$ cat config.mk
export PLATFORM = asap7
export DESIGN_NAME = mandel_scan_engine
export DESIGN_NICKNAME = d
export VERILOG_FILES = /design/src/rtl/mandel_scan_engine.sv
export SDC_FILE = /design/constraint.sdc
export NUM_CORES = 2
export LEC_CHECK = 0
export BUFFER_PORTS_ARGS = -buffer_cell BUFx2_ASAP7_75t_R
export CAP_MARGIN = 15
export CORE_ASPECT_RATIO = 0.75
export CORE_UTILIZATION = 60
export CORNER = TC
export CTS_CLUSTER_DIAMETER = 10
export DETAILED_ROUTE_END_ITERATION = 8
export GPL_TIMING_DRIVEN = 0
export PLACE_DENSITY = 0.79
export SETUP_SLACK_MARGIN = 30.0
export SYNTH_ARGS = -nofsm -noshare
export SYNTH_HDL_FRONTEND = slang
export SYNTH_SLANG_ARGS = --single-unit
$ cat constraint.sdc
# times in ps, capacitances in fF
create_clock -name clk -period 1455 [get_ports clk]
set_input_delay 218.25 -clock clk [delete_from_list [all_inputs] [get_ports clk]]
set_output_delay 218.25 -clock clk [all_outputs]
set_load 1 [all_outputs]
$ cat src/rtl/mandel_scan_engine.sv
// Mandelbrot escape-iteration scan engine. It raster-scans a programmable viewport, iterates
// z = z^2 + c once per cycle, and streams one iteration count per pixel over valid/ready.
module mandel_scan_engine #(
  parameter int BITS       = 16,
  parameter int ITER_W     = 4,
  parameter int MAX_ITER   = 15,
  parameter int H_PIXELS   = 160,
  parameter int V_PIXELS   = 120,
  parameter int X_LEFT_DEF = -11 << (BITS - 5),
  parameter int Y_TOP_DEF  = 13 << (BITS - 6),
  parameter int X_INC_DEF  = 240,
  parameter int Y_INC_DEF  = 51
) (
  input  logic                        clk,
  input  logic                        rst,
  input  logic                        start,
  input  logic                        continuous,
  input  logic                        cfg_we,
  input  logic [1:0]                  cfg_sel,
  input  logic [BITS-1:0]             cfg_data,
  output logic                        pix_valid,
  input  logic                        pix_ready,
  output logic [ITER_W-1:0]           pix_iter,
  output logic [$clog2(H_PIXELS)-1:0] pix_col,
  output logic [$clog2(V_PIXELS)-1:0] pix_row,
  output logic                        pix_eol,
  output logic                        pix_eof,
  output logic                        busy,
  output logic                        frame_done
);

  localparam int COL_W = $clog2(H_PIXELS);
  localparam int ROW_W = $clog2(V_PIXELS);
  localparam int FRAC  = BITS - 3;
  localparam int PW    = 2 * BITS + 1;

  localparam logic [2:0] StIdle = 3'd0;
  localparam logic [2:0] StLoad = 3'd1;
  localparam logic [2:0] StInit = 3'd2;
  localparam logic [2:0] StIter = 3'd3;
  localparam logic [2:0] StOut  = 3'd4;

  // 4.0 expressed in the full-precision product format (2*FRAC fraction bits)
  localparam logic signed [PW-1:0] Four = PW'(1) <<< (2 * FRAC + 2);

  logic [2:0] state_q, state_d;

  logic signed [BITS-1:0] sh_x_left_q, sh_y_top_q, act_x_left_q, act_y_top_q;
  logic        [BITS-1:0] sh_x_inc_q, sh_y_inc_q, act_x_inc_q, act_y_inc_q;

  logic signed [BITS-1:0] x_q, y_q, x0_q, y0_q;
  logic        [ITER_W-1:0] iter_q, pix_iter_q;
  logic        [COL_W-1:0]  col_q;
  logic        [ROW_W-1:0]  row_q;
  logic                     frame_done_q;

  logic signed [PW-1:0]   x_ext, y_ext, x2, y2, xy, mag;
  logic signed [BITS-1:0] x_next, y_next;
  logic escape, iter_max, last_col, last_row, hs, frame_start;

  assign x_ext = PW'(x_q);
  assign y_ext = PW'(y_q);
  assign x2    = x_ext * x_ext;
  assign y2    = y_ext * y_ext;
  assign xy    = x_ext * y_ext;
  assign mag   = x2 + y2;

  assign escape   = (mag >= Four);
  assign iter_max = (iter_q == ITER_W'(MAX_ITER));

  // Rescale back to Q3 and wrap to BITS; no saturation.
  assign x_next = BITS'((x2 - y2) >>> FRAC) + x0_q;
  assign y_next = BITS'((xy <<< 1) >>> FRAC) + y0_q;

  assign last_col    = (col_q == COL_W'(H_PIXELS - 1));
  assign last_row    = (row_q == ROW_W'(V_PIXELS - 1));
  assign pix_valid   = (state_q == StOut);
  assign hs          = pix_valid && pix_ready;
  assign frame_start = ((state_q == StIdle) && start) || (hs && last_col && last_row && continuous);

  assign pix_iter   = pix_iter_q;
  assign pix_col    = col_q;
  assign pix_row    = row_q;
  assign pix_eol    = pix_valid && last_col;
  assign pix_eof    = pix_valid && last_col && last_row;
  assign busy       = (state_q != StIdle);
  assign frame_done = frame_done_q;

  always_comb begin
    state_d = state_q;
    case (state_q)
      StIdle: if (start) state_d = StLoad;
      StLoad: state_d = StInit;
      StInit: state_d = StIter;
      StIter: if (escape || iter_max) state_d = StOut;
      StOut: begin
        if (pix_ready) begin
          if (!(last_col && last_row)) state_d = StInit;
          else if (continuous)         state_d = StLoad;
          else                         state_d = StIdle;
        end
      end
      default: state_d = StIdle;
    endcase
  end

  always_ff @(posedge clk) begin
    if (rst) begin
      state_q      <= StIdle;
      frame_done_q <= 1'b0;
      sh_x_left_q  <= BITS'(X_LEFT_DEF);
      sh_y_top_q   <= BITS'(Y_TOP_DEF);
      sh_x_inc_q   <= BITS'(X_INC_DEF);
      sh_y_inc_q   <= BITS'(Y_INC_DEF);
      act_x_left_q <= BITS'(X_LEFT_DEF);
      act_y_top_q  <= BITS'(Y_TOP_DEF);
      act_x_inc_q  <= BITS'(X_INC_DEF);
      act_y_inc_q  <= BITS'(Y_INC_DEF);
      x_q          <= '0;
      y_q          <= '0;
      x0_q         <= '0;
      y0_q         <= '0;
      iter_q       <= '0;
      pix_iter_q   <= '0;
      col_q        <= '0;
      row_q        <= '0;
    end else begin
      state_q      <= state_d;
      frame_done_q <= hs && last_col && last_row;

      if (cfg_we) begin
        case (cfg_sel)
          2'd0: sh_x_left_q <= cfg_data;
          2'd1: sh_y_top_q  <= cfg_data;
          2'd2: sh_x_inc_q  <= cfg_data;
          2'd3: sh_y_inc_q  <= cfg_data;
        endcase
      end

      // Snapshot taken on the start edge itself, so a same-cycle write lands next frame.
      if (frame_start) begin
        act_x_left_q <= sh_x_left_q;
        act_y_top_q  <= sh_y_top_q;
        act_x_inc_q  <= sh_x_inc_q;
        act_y_inc_q  <= sh_y_inc_q;
      end

      case (state_q)
        StLoad: begin
          x0_q  <= act_x_left_q;
          y0_q  <= act_y_top_q;
          col_q <= '0;
          row_q <= '0;
        end
        StInit: begin
          x_q    <= x0_q;
          y_q    <= y0_q;
          iter_q <= '0;
        end
        StIter: begin
          if (escape || iter_max) begin
            pix_iter_q <= iter_q;
          end else begin
            x_q    <= x_next;
            y_q    <= y_next;
            iter_q <= iter_q + 1'b1;
          end
        end
        StOut: begin
          if (pix_ready) begin
            if (!last_col) begin
              col_q <= col_q + 1'b1;
              x0_q  <= x0_q + act_x_inc_q;
            end else if (!last_row) begin
              col_q <= '0;
              x0_q  <= act_x_left_q;
              row_q <= row_q + 1'b1;
              y0_q  <= y0_q - act_y_inc_q;
            end
          end
        end
        default: ;
      endcase
    end
  end

endmodule

$ cat asap7_excerpts/config.mk
# Some lines of asap7/config.mk
# A value set with ?= is a default, which the design's own settings replace.
export DONT_USE_CELLS          = *x1p*_ASAP7* *xp*_ASAP7*
export DONT_USE_CELLS          += SDF* ICG*
export IO_PLACER_H             ?= M4
export IO_PLACER_V             ?= M5
export PLACE_DENSITY ?= 0.60
export MIN_ROUTING_LAYER       ?= M2
export MIN_CLK_ROUTING_LAYER   ?= M4
export MAX_ROUTING_LAYER       ?= M7
$ cat asap7_excerpts/tech.lef
# Some lines of asap7/lef/asap7_tech_1x_201209.lef
LAYER M2
  TYPE ROUTING ;
  DIRECTION HORIZONTAL ;
  WIDTH 0.018 ;
  PITCH 0.045 0.036 ;
END M2
LAYER M3
  TYPE ROUTING ;
  DIRECTION VERTICAL ;
  PITCH 0.036 ;
  WIDTH 0.018 ;
END M3
LAYER M4
  TYPE ROUTING ;
  DIRECTION HORIZONTAL ;
  PITCH 0.048 ;
  WIDTH 0.024 ;
END M4
LAYER M5
  TYPE ROUTING ;
  DIRECTION VERTICAL ;
  PITCH 0.048 ;
  WIDTH 0.024 ;
END M5
LAYER M6
  TYPE ROUTING ;
  DIRECTION HORIZONTAL ;
  PITCH 0.064 ;
  WIDTH 0.032 ;
END M6
LAYER M7
  TYPE ROUTING ;
  DIRECTION VERTICAL ;
  PITCH 0.064 ;
  WIDTH 0.032 ;
  TYPE ROUTING ;
  DIRECTION VERTICAL ;
END M7
# Some lines of asap7/lef/asap7sc7p5t_28_R_1x_220121a.lef
SITE asap7sc7p5t
  CLASS CORE ;
  SIZE 0.054 BY 0.270 ;
END asap7sc7p5t
$ cat asap7_excerpts/setRC.tcl
# Some lines of asap7/setRC.tcl
# Resistance in kohm and capacitance in fF, per um of wire. Final timing uses extracted values instead.
set_layer_rc -layer M2 -resistance 4.62311E-02 -capacitance 1.84542E-01
set_layer_rc -layer M3 -resistance 3.63251E-02 -capacitance 1.53955E-01
set_layer_rc -layer M4 -resistance 2.03083E-02 -capacitance 1.89434E-01
set_layer_rc -layer M5 -resistance 1.93005E-02 -capacitance 1.71593E-01
set_layer_rc -layer M6 -resistance 1.18619E-02 -capacitance 1.76146E-01
set_layer_rc -layer M7 -resistance 1.25311E-02 -capacitance 1.47030E-01
set_wire_rc -signal -resistance 3.23151E-02 -capacitance 1.73323E-01
set_wire_rc -clock -resistance 5.13971E-02 -capacitance 1.44549E-01
$ cat asap7_excerpts/cells.lib
/* Excerpt of the cell library that the flow read, with its values unchanged. Cells: for some kinds
   of gate, the type with the most instances after synthesis. It also covers part of the worst setup
   path after synthesis. Delay tables are given for some arcs of that path. All files have the units
   and conditions of the first. Everything else is left out. */
/* asap7/lib/NLDM/asap7sc7p5t_INVBUF_RVT_TT_nldm_220122.lib.gz */
library (asap7sc7p5t_INVBUF_RVT_TT_nldm_211120) {
  delay_model : table_lookup;
  capacitive_load_unit (1,ff);
  leakage_power_unit : "1pW";
  time_unit : "1ps";
  voltage_unit : "1V";
  nom_temperature : 25;
  nom_voltage : 0.7;
  operating_conditions (PVT_0P7V_25C) {
    process : 1;
    temperature : 25;
    voltage : 0.7;
  }
  lu_table_template (delay_template_7x7_x1) {
    variable_1 : input_net_transition;
    variable_2 : total_output_net_capacitance;
  }
  cell (INVx1_ASAP7_75t_R) {
    area : 0.04374;
    leakage_power () {
      value : 51.1588;
    }
    pin (Y) {
      direction : output;
      function : "!A";
      timing () {
        related_pin : "A";
        timing_sense : negative_unate;
        timing_type : combinational;
        cell_rise (delay_template_7x7_x1) {
          index_1 ("5, 10, 20, 40, 80, 160, 320");
          index_2 ("0.72, 1.44, 2.88, 5.76, 11.52, 23.04, 46.08");
          values ( \
            "6.90715, 9.84125, 15.5755, 26.9756, 49.6911, 95.0852, 185.841", \
            "8.69936, 11.6159, 17.3129, 28.738, 51.4415, 96.774, 187.526", \
            "11.5932, 15.2686, 21.1646, 32.4575, 55.0418, 100.506, 191.151", \
            "15.6899, 20.6986, 28.2361, 39.9619, 62.513, 107.798, 198.791", \
            "21.0838, 28.1233, 38.7407, 54.3196, 77.9532, 123.03, 213.516", \
            "28.5652, 38.3047, 53.061, 74.7708, 106.1, 154.007, 243.749", \
            "38.8422, 52.0426, 72.259, 102.852, 146.785, 210.057, 305.864" \
          );
        }
      }
    }
    pin (A) {
      direction : input;
      capacitance : 0.619928;
      rise_capacitance : 0.619928;
      fall_capacitance : 0.619647;
    }
  }
}
/* asap7/lib/NLDM/asap7sc7p5t_SEQ_RVT_TT_nldm_220123.lib */
library (asap7sc7p5t_SEQ_RVT_TT_nldm_220123) {
  lu_table_template (delay_template_7x7) {
    variable_1 : input_net_transition;
    variable_2 : total_output_net_capacitance;
  }
  cell (DFFHQNx1_ASAP7_75t_R) {
    area : 0.2916;
    pin (QN) {
      direction : output;
      function : "IQN";
      timing () {
        related_pin : "CLK";
        timing_sense : non_unate;
        timing_type : rising_edge;
        cell_rise (delay_template_7x7) {
          index_1 ("5, 10, 20, 40, 80, 160, 320");
          index_2 ("0.72, 1.44, 2.88, 5.76, 11.52, 23.04, 46.08");
          values ( \
            "46.8856, 51.7585, 59.6949, 73.0025, 96.6372, 142.289, 233.065", \
            "48.6113, 53.4897, 61.4278, 74.7336, 98.3684, 144.016, 234.801", \
            "51.8696, 56.7494, 64.6866, 77.9935, 101.628, 147.28, 238.056", \
            "57.2704, 62.1524, 70.0953, 83.3979, 107.046, 152.682, 243.462", \
            "64.7174, 69.5804, 77.5282, 90.8352, 114.478, 160.117, 250.894", \
            "74.8327, 79.7006, 87.6505, 100.964, 124.6, 170.263, 261.046", \
            "88.0252, 92.9301, 100.866, 114.184, 137.832, 183.475, 274.383" \
          );
        }
      }
    }
    pin (CLK) {
      direction : input;
      capacitance : 0.474736;
      rise_capacitance : 0.474467;
      fall_capacitance : 0.474736;
    }
    pin (D) {
      direction : input;
      capacitance : 0.558822;
      rise_capacitance : 0.558822;
      fall_capacitance : 0.555706;
    }
    ff (IQN,IQNN) {
      clocked_on : "CLK";
      next_state : "!D";
    }
  }
}
/* asap7/lib/NLDM/asap7sc7p5t_SIMPLE_RVT_TT_nldm_211120.lib.gz */
library (asap7sc7p5t_SIMPLE_RVT_TT_nldm_211120) {
  lu_table_template (delay_template_7x7_x1) {
    variable_1 : input_net_transition;
    variable_2 : total_output_net_capacitance;
  }
  cell (FAx1_ASAP7_75t_R) {
    area : 0.20412;
    leakage_power () {
      value : 212.189;
    }
    pin (CON) {
      direction : output;
      function : "(!A * !B) + (!A * !CI) + (!B * !CI)";
    }
    pin (SN) {
      direction : output;
      function : "(A * B * !CI) + (A * !B * CI) + (!A * B * CI) + (!A * !B * !CI)";
    }
    pin (A) {
      direction : input;
      capacitance : 1.82696;
      rise_capacitance : 1.82329;
      fall_capacitance : 1.82696;
    }
    pin (B) {
      direction : input;
      capacitance : 1.99671;
      rise_capacitance : 1.99586;
      fall_capacitance : 1.99671;
    }
    pin (CI) {
      direction : input;
      capacitance : 1.49446;
      rise_capacitance : 1.4923;
      fall_capacitance : 1.49446;
    }
  }
  cell (NAND3x1_ASAP7_75t_R) {
    area : 0.16038;
    pin (Y) {
      direction : output;
      function : "(!A) + (!B) + (!C)";
      timing () {
        related_pin : "B";
        timing_sense : negative_unate;
        timing_type : combinational;
        cell_rise (delay_template_7x7_x1) {
          index_1 ("5, 10, 20, 40, 80, 160, 320");
          index_2 ("0.72, 1.44, 2.88, 5.76, 11.52, 23.04, 46.08");
          values ( \
            "12.3234, 15.3164, 21.1702, 32.6901, 55.561, 101.197, 192.364", \
            "13.9522, 16.9927, 22.8846, 34.4441, 57.318, 102.925, 194.118", \
            "17.5412, 20.597, 26.4551, 37.9972, 61.0096, 106.572, 197.652", \
            "23.6048, 27.4735, 33.9196, 45.5237, 68.3281, 114.505, 205.377", \
            "32.4495, 37.5574, 46.3341, 60.4061, 83.6581, 129.042, 219.714", \
            "45.3231, 52.1617, 63.9104, 83.2583, 112.922, 159.861, 249.622", \
            "64.6074, 73.8031, 90.1958, 115.506, 156.452, 217.537, 311.39" \
          );
        }
      }
    }
    pin (A) {
      direction : input;
      capacitance : 1.29358;
      rise_capacitance : 1.29249;
      fall_capacitance : 1.29358;
    }
    pin (B) {
      direction : input;
      capacitance : 1.26033;
      rise_capacitance : 1.26033;
      fall_capacitance : 1.20717;
    }
    pin (C) {
      direction : input;
      capacitance : 1.208;
      rise_capacitance : 1.208;
      fall_capacitance : 1.14982;
    }
  }
  cell (NOR2x1_ASAP7_75t_R) {
    area : 0.08748;
    leakage_power () {
      value : 82.0628;
    }
    pin (Y) {
      direction : output;
      function : "(!A * !B)";
    }
    pin (A) {
      direction : input;
      capacitance : 1.00136;
      rise_capacitance : 0.963743;
      fall_capacitance : 1.00136;
    }
    pin (B) {
      direction : input;
      capacitance : 1.01718;
      rise_capacitance : 1.01718;
      fall_capacitance : 1.01471;
    }
  }
  cell (XNOR2x2_ASAP7_75t_R) {
    area : 0.16038;
    leakage_power () {
      value : 236.537;
    }
    pin (Y) {
      direction : output;
      function : "(A * B) + (!A * !B)";
    }
    pin (A) {
      direction : input;
      capacitance : 0.972655;
      rise_capacitance : 0.968393;
      fall_capacitance : 0.972655;
    }
    pin (B) {
      direction : input;
      capacitance : 0.940348;
      rise_capacitance : 0.940348;
      fall_capacitance : 0.83577;
    }
  }
}
# After elaboration in Yosys (flattened, before gate mapping)

Cells that the tools add are included.
W data, S select, Z words.

Bits in registers: 219
Logic and storage cells: 100

$add $sub $neg: 9
Multiply operators: 3
Magnitude comparators: 1
Equality and inequality tests: 17
Mux-type cells: 28
Reductions and logical operators: 24

Operators by type and width:

| kind                   | number |
|---|---|
| $mux W16               | 8 |
| $pmux W16 S2           | 4 |
| $mul A16 B16 Y32       | 2 |
| $add A16 B16 Y16       | 3 |
| $add A32 B32 Y33       | 1 |
| $ge A33 B30 Y1 const B | 1 |
| $sub A29 B29 Y29       | 1 |
| $mul A16 B16 Y28       | 1 |
| $mux W8                | 3 |
| $mux W7                | 3 |
| $pmux W8 S2            | 1 |
| $sub A16 B16 Y16       | 1 |
| $pmux W3 S5            | 1 |
| $pmux W7 S2            | 1 |
| $reduce_and A2 Y1      | 6 |
| $mux W3                | 3 |
| $add A8 B1 Y8 const B  | 1 |
| $eq A8 B8 Y1 const B   | 1 |
| $logic_and A1 B1 Y1    | 8 |
| $ne A2 B2 Y1 const B   | 4 |
| $pmux W4 S2            | 1 |
| $add A7 B1 Y7 const B  | 1 |
| $eq A7 B7 Y1 const B   | 1 |
| $eq A3 B2 Y1 const B   | 2 |
| other kinds (18)       | 23 |

# Longest topological paths before layout

Depth in word-level cells: 6
Gate-level depth with buffers: 42
Mapped depth without buffers: 39

# Worst setup path before layout

No wires, ideal clock.

Kind: register to register
Start point: register x_q[2]
End point: register x_q[14]
Arrival time: 1382.8 ps
Path slack: 65.4 ps
Stages on the path, launching flop included: 40
Period minus slack after synthesis: 1389.6 ps
Path through: DFFHQNx1 -> BUFx2 -> BUFx2 -> BUFx2 -> BUFx2 -> BUFx2 -> NOR2x1 -> FAx1 -> INVx1 -> OA21x2 -> FAx1 -> INVx1 -> FAx1 -> INVx1 -> FAx1 -> INVx1 -> FAx1 -> OA22x2 -> [4 not listed] -> AOI22x1 -> XNOR2x2 -> NOR2x1 -> FAx1 -> FAx1 -> INVx1 -> MAJx2 -> MAJx2 -> MAJx2 -> AO31x2 -> AOI211x1 -> OR4x1 -> NAND3x1 -> FAx1 -> XNOR2x2 -> AND2x2 -> XNOR2x2 -> OA211x2

Word-level cells in the longest chain between the ends: 6
Elaborated cells between the ends (all ways): 10
Classes of those cells: 3 x add/sub; 1 x mul; 1 x order compare; 1 x eq/ne; 2 x mux; 2 x reduce/logical

RTL lines:

| what                        | line | source |
|---|---|---|
| start: declaration          | 51   | `logic signed [BITS-1:0] x_q, y_q, x0_q, y0_q;` |
| start signal: assignment    | 156  | `x_q <= x0_q;` |
| start signal: assignment    | 164  | `x_q <= x_next;` |
| $mul A16 B16 Y32 *          | 63   | `assign x2 = x_ext * x_ext;` |
| $add A32 B32 Y33            | 66   | `assign mag = x2 + y2;` |
| $ge A33 B30 Y1              | 68   | `assign escape = (mag >= Four);` |
| $logic_or A1 B1 Y1          | 161  | `if (escape \|\| iter_max) begin` |
| $ne A2 B2 Y1 (no line)      | n/a  |  |
| $reduce_and A2 Y1 (no line) | n/a  |  |

Every way passes the cells marked *; elsewhere a longest branch is shown, timed or not. The select of a mux whose other input is x is not followed.
A chain may end at the register's enable or synchronous reset.

# Worst setup path in the final report

Start point: register y_q[15]
End point: register x_q[11]

Word-level cells in the longest chain between the ends: 6
Elaborated cells between the ends (all ways): 10
Classes of those cells: 3 x add/sub; 1 x mul; 1 x order compare; 1 x eq/ne; 2 x mux; 2 x reduce/logical

RTL lines:

| what                        | line | source |
|---|---|---|
| start: declaration          | 51   |  |
| start signal: assignment    | 157  | `y_q <= y0_q;` |
| start signal: assignment    | 165  | `y_q <= y_next;` |
| $mul A16 B16 Y32 *          | 64   | `assign y2 = y_ext * y_ext;` |
| $add A32 B32 Y33            | 66   |  |
| $ge A33 B30 Y1              | 68   |  |
| $logic_or A1 B1 Y1          | 161  |  |
| $ne A2 B2 Y1 (no line)      | n/a  |  |
| $reduce_and A2 Y1 (no line) | n/a  |  |

Marked as above.

# Use of the excerpt's cells after synthesis

Instances and area:

| library cell     | number | area (um^2) |
|---|---|---|
| INVx1            | 895    | 39.147 |
| XNOR2x2          | 529    | 84.841 |
| NOR2x1           | 529    | 46.277 |
| FAx1             | 481    | 98.182 |
| DFFHQNx1         | 219    | 63.860 |
| NAND3x1          | 6      | 0.962 |
| other types (37) | 2196   | 237.625 |
| all cells        | 4855   | 570.894 |

# Worst setup path after synthesis, arc by arc

No wires, ideal clock.

Kind: register to register
Clock arrival at the launching flip-flop: 0.0 ps

Arc by arc:

| library cell    | pins      | edge in and out | input slew (ps) | fanout | output load (fF) | cell delay (ps) | output arrival (ps) |
|---|---|---|---|---|---|---|---|
| DFFHQNx1        | CLK to QN | rise to rise    | 0.0             | 2      | 2.59             | 56.3            | 56.3 |
| BUFx2           | A to Y    | rise to rise    | 34.6            | 10     | 8.10             | 40.3            | 96.6 |
| BUFx2           | A to Y    | rise to rise    | 39.3            | 10     | 8.93             | 43.3            | 139.9 |
| BUFx2           | A to Y    | rise to rise    | 42.9            | 10     | 7.44             | 41.0            | 180.9 |
| BUFx2           | A to Y    | rise to rise    | 36.6            | 10     | 9.07             | 42.8            | 223.8 |
| BUFx2           | A to Y    | rise to rise    | 43.5            | 10     | 7.88             | 42.0            | 265.8 |
| NOR2x1          | A to Y    | rise to fall    | 38.5            | 1      | 1.49             | 21.8            | 287.6 |
| FAx1            | CI to CON | fall to rise    | 22.3            | 4      | 3.74             | 47.9            | 335.5 |
| FAx1            | CON to SN | rise to fall    | 83.5            | 3      | 2.56             | 39.3            | 374.8 |
| INVx1           | A to Y    | fall to rise    | 58.4            | 2      | 1.07             | 21.0            | 395.9 |
| OA21x2          | A2 to Y   | rise to rise    | 24.1            | 1      | 1.82             | 27.2            | 423.0 |
| FAx1            | A to SN   | rise to fall    | 14.6            | 1      | 0.62             | 38.7            | 461.8 |
| [17 not listed] | n/a       | n/a             | n/a             | n/a    | n/a              | n/a             | n/a |
| MAJx2           | B to Y    | rise to rise    | 23.3            | 1      | 1.12             | 29.1            | 1052.6 |
| MAJx2           | B to Y    | rise to rise    | 11.9            | 2      | 1.96             | 27.8            | 1080.4 |
| MAJx2           | B to Y    | rise to rise    | 16.0            | 3      | 3.09             | 31.9            | 1112.3 |
| AO31x2          | A2 to Y   | rise to rise    | 19.9            | 2      | 2.03             | 26.0            | 1138.3 |
| AOI211x1        | C to Y    | rise to fall    | 15.9            | 2      | 1.18             | 12.8            | 1151.1 |
| OR4x1           | A to Y    | fall to fall    | 27.1            | 1      | 1.21             | 39.7            | 1190.7 |
| NAND3x1         | B to Y    | fall to rise    | 17.7            | 5      | 6.56             | 40.4            | 1231.1 |
| FAx1            | B to CON  | rise to fall    | 70.3            | 1      | 0.97             | 34.3            | 1265.4 |
| XNOR2x2         | A to Y    | fall to rise    | 37.9            | 1      | 0.53             | 34.4            | 1299.8 |
| AND2x2          | B to Y    | rise to rise    | 9.3             | 1      | 0.94             | 19.6            | 1319.3 |
| XNOR2x2         | B to Y    | rise to fall    | 10.2            | 1      | 0.52             | 33.3            | 1352.7 |
| OA211x2         | A2 to Y   | fall to fall    | 9.0             | 1      | 0.56             | 30.2            | 1382.8 |

Arrival time: 1382.8 ps
Required time: 1448.2 ps
Path slack: 65.4 ps

==> out/qor.txt <==
Fin crit share -> 0.961
Final ANT Viol Nets -> 0
Seq/Total Area, Yosys -> 0.112
M3 wire len -> 6400 um
Asr flop ratio synth -> 0
Worst Setup End Kind -> register
Syn avg cell area -> 0.118 um^2
Run status -> completed
Peak supply drop -> 6.92 mV
M4 Routed Length -> 3410 um
Final setup fails -> 0
Clk Latency, worst-skew pair -> 88 ps
Slew margin rel. -> 0.340
Synth area leader -> FAx1
Die extent in y -> 28.7 um
Final net count -> 5516
RSZ-0062 raised after global routing -> no
Pin count of the biggest net entering global routing -> 30
Max Cap Viol -> 0
Vias per cell -> 8.15
Synth-to-Final Area Change -> 4.51%
Number of global-route vias before repair -> 37900
PD cells -> 5440 nW/um^2
Worst Path Arrival -> 1468 ps
WL/cell -> 2.86 um
CTS Buf Count -> 12
Pre-CTS setup slack -> -143 ps
CTS H-tree depth -> 1
Hold WC Path Type -> reg -> reg
Row cnt -> 98
Max incr delay on CP -> 83 ps
Worst slew pin tran -> 211 ps
Crit path top cell by count -> INVx1
Boundary pin count -> 48
Count of different cell masters after synthesis -> 43
Maximum root-to-sink buffer count -> 3
Final Slew Violations -> 0
Die W -> 37.6 um
Fraction of layout cells with a size suffix above 1 -> 0.416
Slowest cell on crit path -> DFFHQNx2
Total number of vias -> 42900
Drt first pass iters -> 5
Count of final hold-check violations -> 0
Core ar. -> 942 um^2
Area fraction of the dominant cell type after synthesis -> 0.172
Cell count after synthesis -> 4855
Ant diodes -> 0
Critical path buffer and inverter count -> 13
Tmin final -> 1399 ps
DP Wirelength -> 12600 um
WP data required -> 1524 ps
Port bufs -> 47
Synthesis Warnings -> 1
Clock-pin slew on the worst setup and hold paths -> 24 ps
Wl on M2 -> 4830 um
Hold slack -> 53.7 ps
Ys flop type -> DFFHQNx1
Startpoint Class -> register
CP top delay family -> buffers and inverters
Die Area -> 1080 um^2
CP max FO -> 10
Skew final -> 12.0 ps
Synth top cells by count -> 895 x INVx1, 529 x NOR2x1, 529 x XNOR2x2
Syn_nets -> 5360
First-pass GRT wire length -> 22100 um
Largest cells by area after synthesis -> FAx1 17%, XNOR2x2 15%, DFFHQNx1 11%, NOR2x1 8.1%, INVx1 6.9%
Final WL -> 15100 um
Synthesized area -> 571 um^2
Root buffer cell -> BUFx8
Gpl congestion -> 0.689
Most common cell in the netlist -> INVx1
Highest routing layer actually used -> M7
Seq cells post-synth -> 219
Iter 0 DRT Violations -> 1091
Residual DRC count -> 0
LEAKAGE -> 628 nW
Post-layout worst setup margin -> 56.3 ps
Initial Utilization -> 0.606
Hold_buf cts -> 0
GRT Util Overall -> 0.166
# clock sinks -> 219
CTS tree -> built
WS Path Type -> reg -> reg
GR Overflow Total -> 0
Fmax -> 715 MHz
kinds of logic (layout without fill, tap and decap cells):
| family | after synthesis | count (layout) | share of synthesized area |
|---|---|---|---|
| AOI/OAI and AO/OA | 646 | 646 | 0.135 |
| xor gates and xnor gates | 728 | 728 | 0.205 |
| adders and majority gates | 758 | 758 | 0.236 |
| buffers and inverters | 1148 | 1310 | 0.101 |
| DFF | 219 | 219 | 0.112 |
| and+or+nand+nor | 1356 | 1356 | 0.211 |
cells in the final DEF (no fill, tap or decap), types with 6 or more instances in the layout:
cell type	Yosys	final
AO32x1	11	11
AO211x2	11	11
AO21x1	152	152
AO22x1	15	15
AND2x2	196	196
AO31x2	7	7
MAJx2	277	277
OR2x2	133	133
AOI221x1	6	6
OA22x2	20	20
BUFx6f	3	7
OR5x1	9	9
DFFHQNx1	219	215
AOI21x1	32	32
NOR2x1	529	528
OAI21x1	44	44
XOR2x2	199	199
AND3x1	72	72
OR3x1	100	100
AND5x1	6	6
XNOR2x2	529	529
INVx1	895	894
AND4x1	16	16
AO221x1	30	30
OA222x2	18	18
FAx1	481	481
OR4x1	27	27
BUFx16f	0	9
OA31x2	6	6
OA211x2	171	171
OA21x2	89	89
BUFx2	248	240
NAND2x1	255	255
OAI22x1	6	6
BUFx4f	2	19
BUFx3	0	129
AOI211x1	15	15
report_power, final:
group	switching, mW	internal [mW]	total, mW
logic	1.58	1.28	2.86
registers	0.0281	0.229	0.257
clock network	0.0682	0.0587	0.127
total	1.67	1.57	3.24
repair_timing:
item / CTS / global route
setup buffers: 51 / 44
pin swaps: 28 / 37
resized for setup: 37 / 53
setup endpoints to repair: 43 / 43
layout make-up:
cell class	count	area, um^2
fillers	4835	345
repair buffers	142	11.8
plain buffers	253	20.5
clock inverters	5	0.919
well taps	246	7.17
clock buffers	15	3.85
inverters	895	39.2
multi-input cells	3488	449
flip-flops and latches	219	63.9
layer usage:
metal | vias up | GRT usage
M5 | 38 | 0.0260
M1 | 14500 | -
M3 | 4356 | 0.288
M6 | 2 | 0.00200
M7 | - | 0.000360
M4 | 420 | 0.102
M2 | 23600 | 0.405
per-stage QoR:
stage          setup TNS [ps]  area, um^2  power [mW]  instances   util
6_report                    0         597        3.24       5263  0.634
5_1_grt                     0         597        3.33       5263  0.634
4_1_cts                     0         592        3.16       5219  0.628
3_5_place_dp            -4128         581        2.99       5148  0.618
3_3_place_gp            -3537         581        2.97       5148  0.618
2_1_floorplan               0         571        2.57       4855      -
final timing paths:
check                           depth (start not counted)      end  slack, ps     from
worst min-delay path                                    1  x0_q[1]         54  x0_q[1]
worst max register to register                         37  x_q[11]         56  y_q[15]
worst max-delay path                                   37  x_q[11]         56  y_q[15]
worst min register to register                          1  x0_q[1]         54  x0_q[1]
Note: power is estimated with default switching activity, not from simulation.
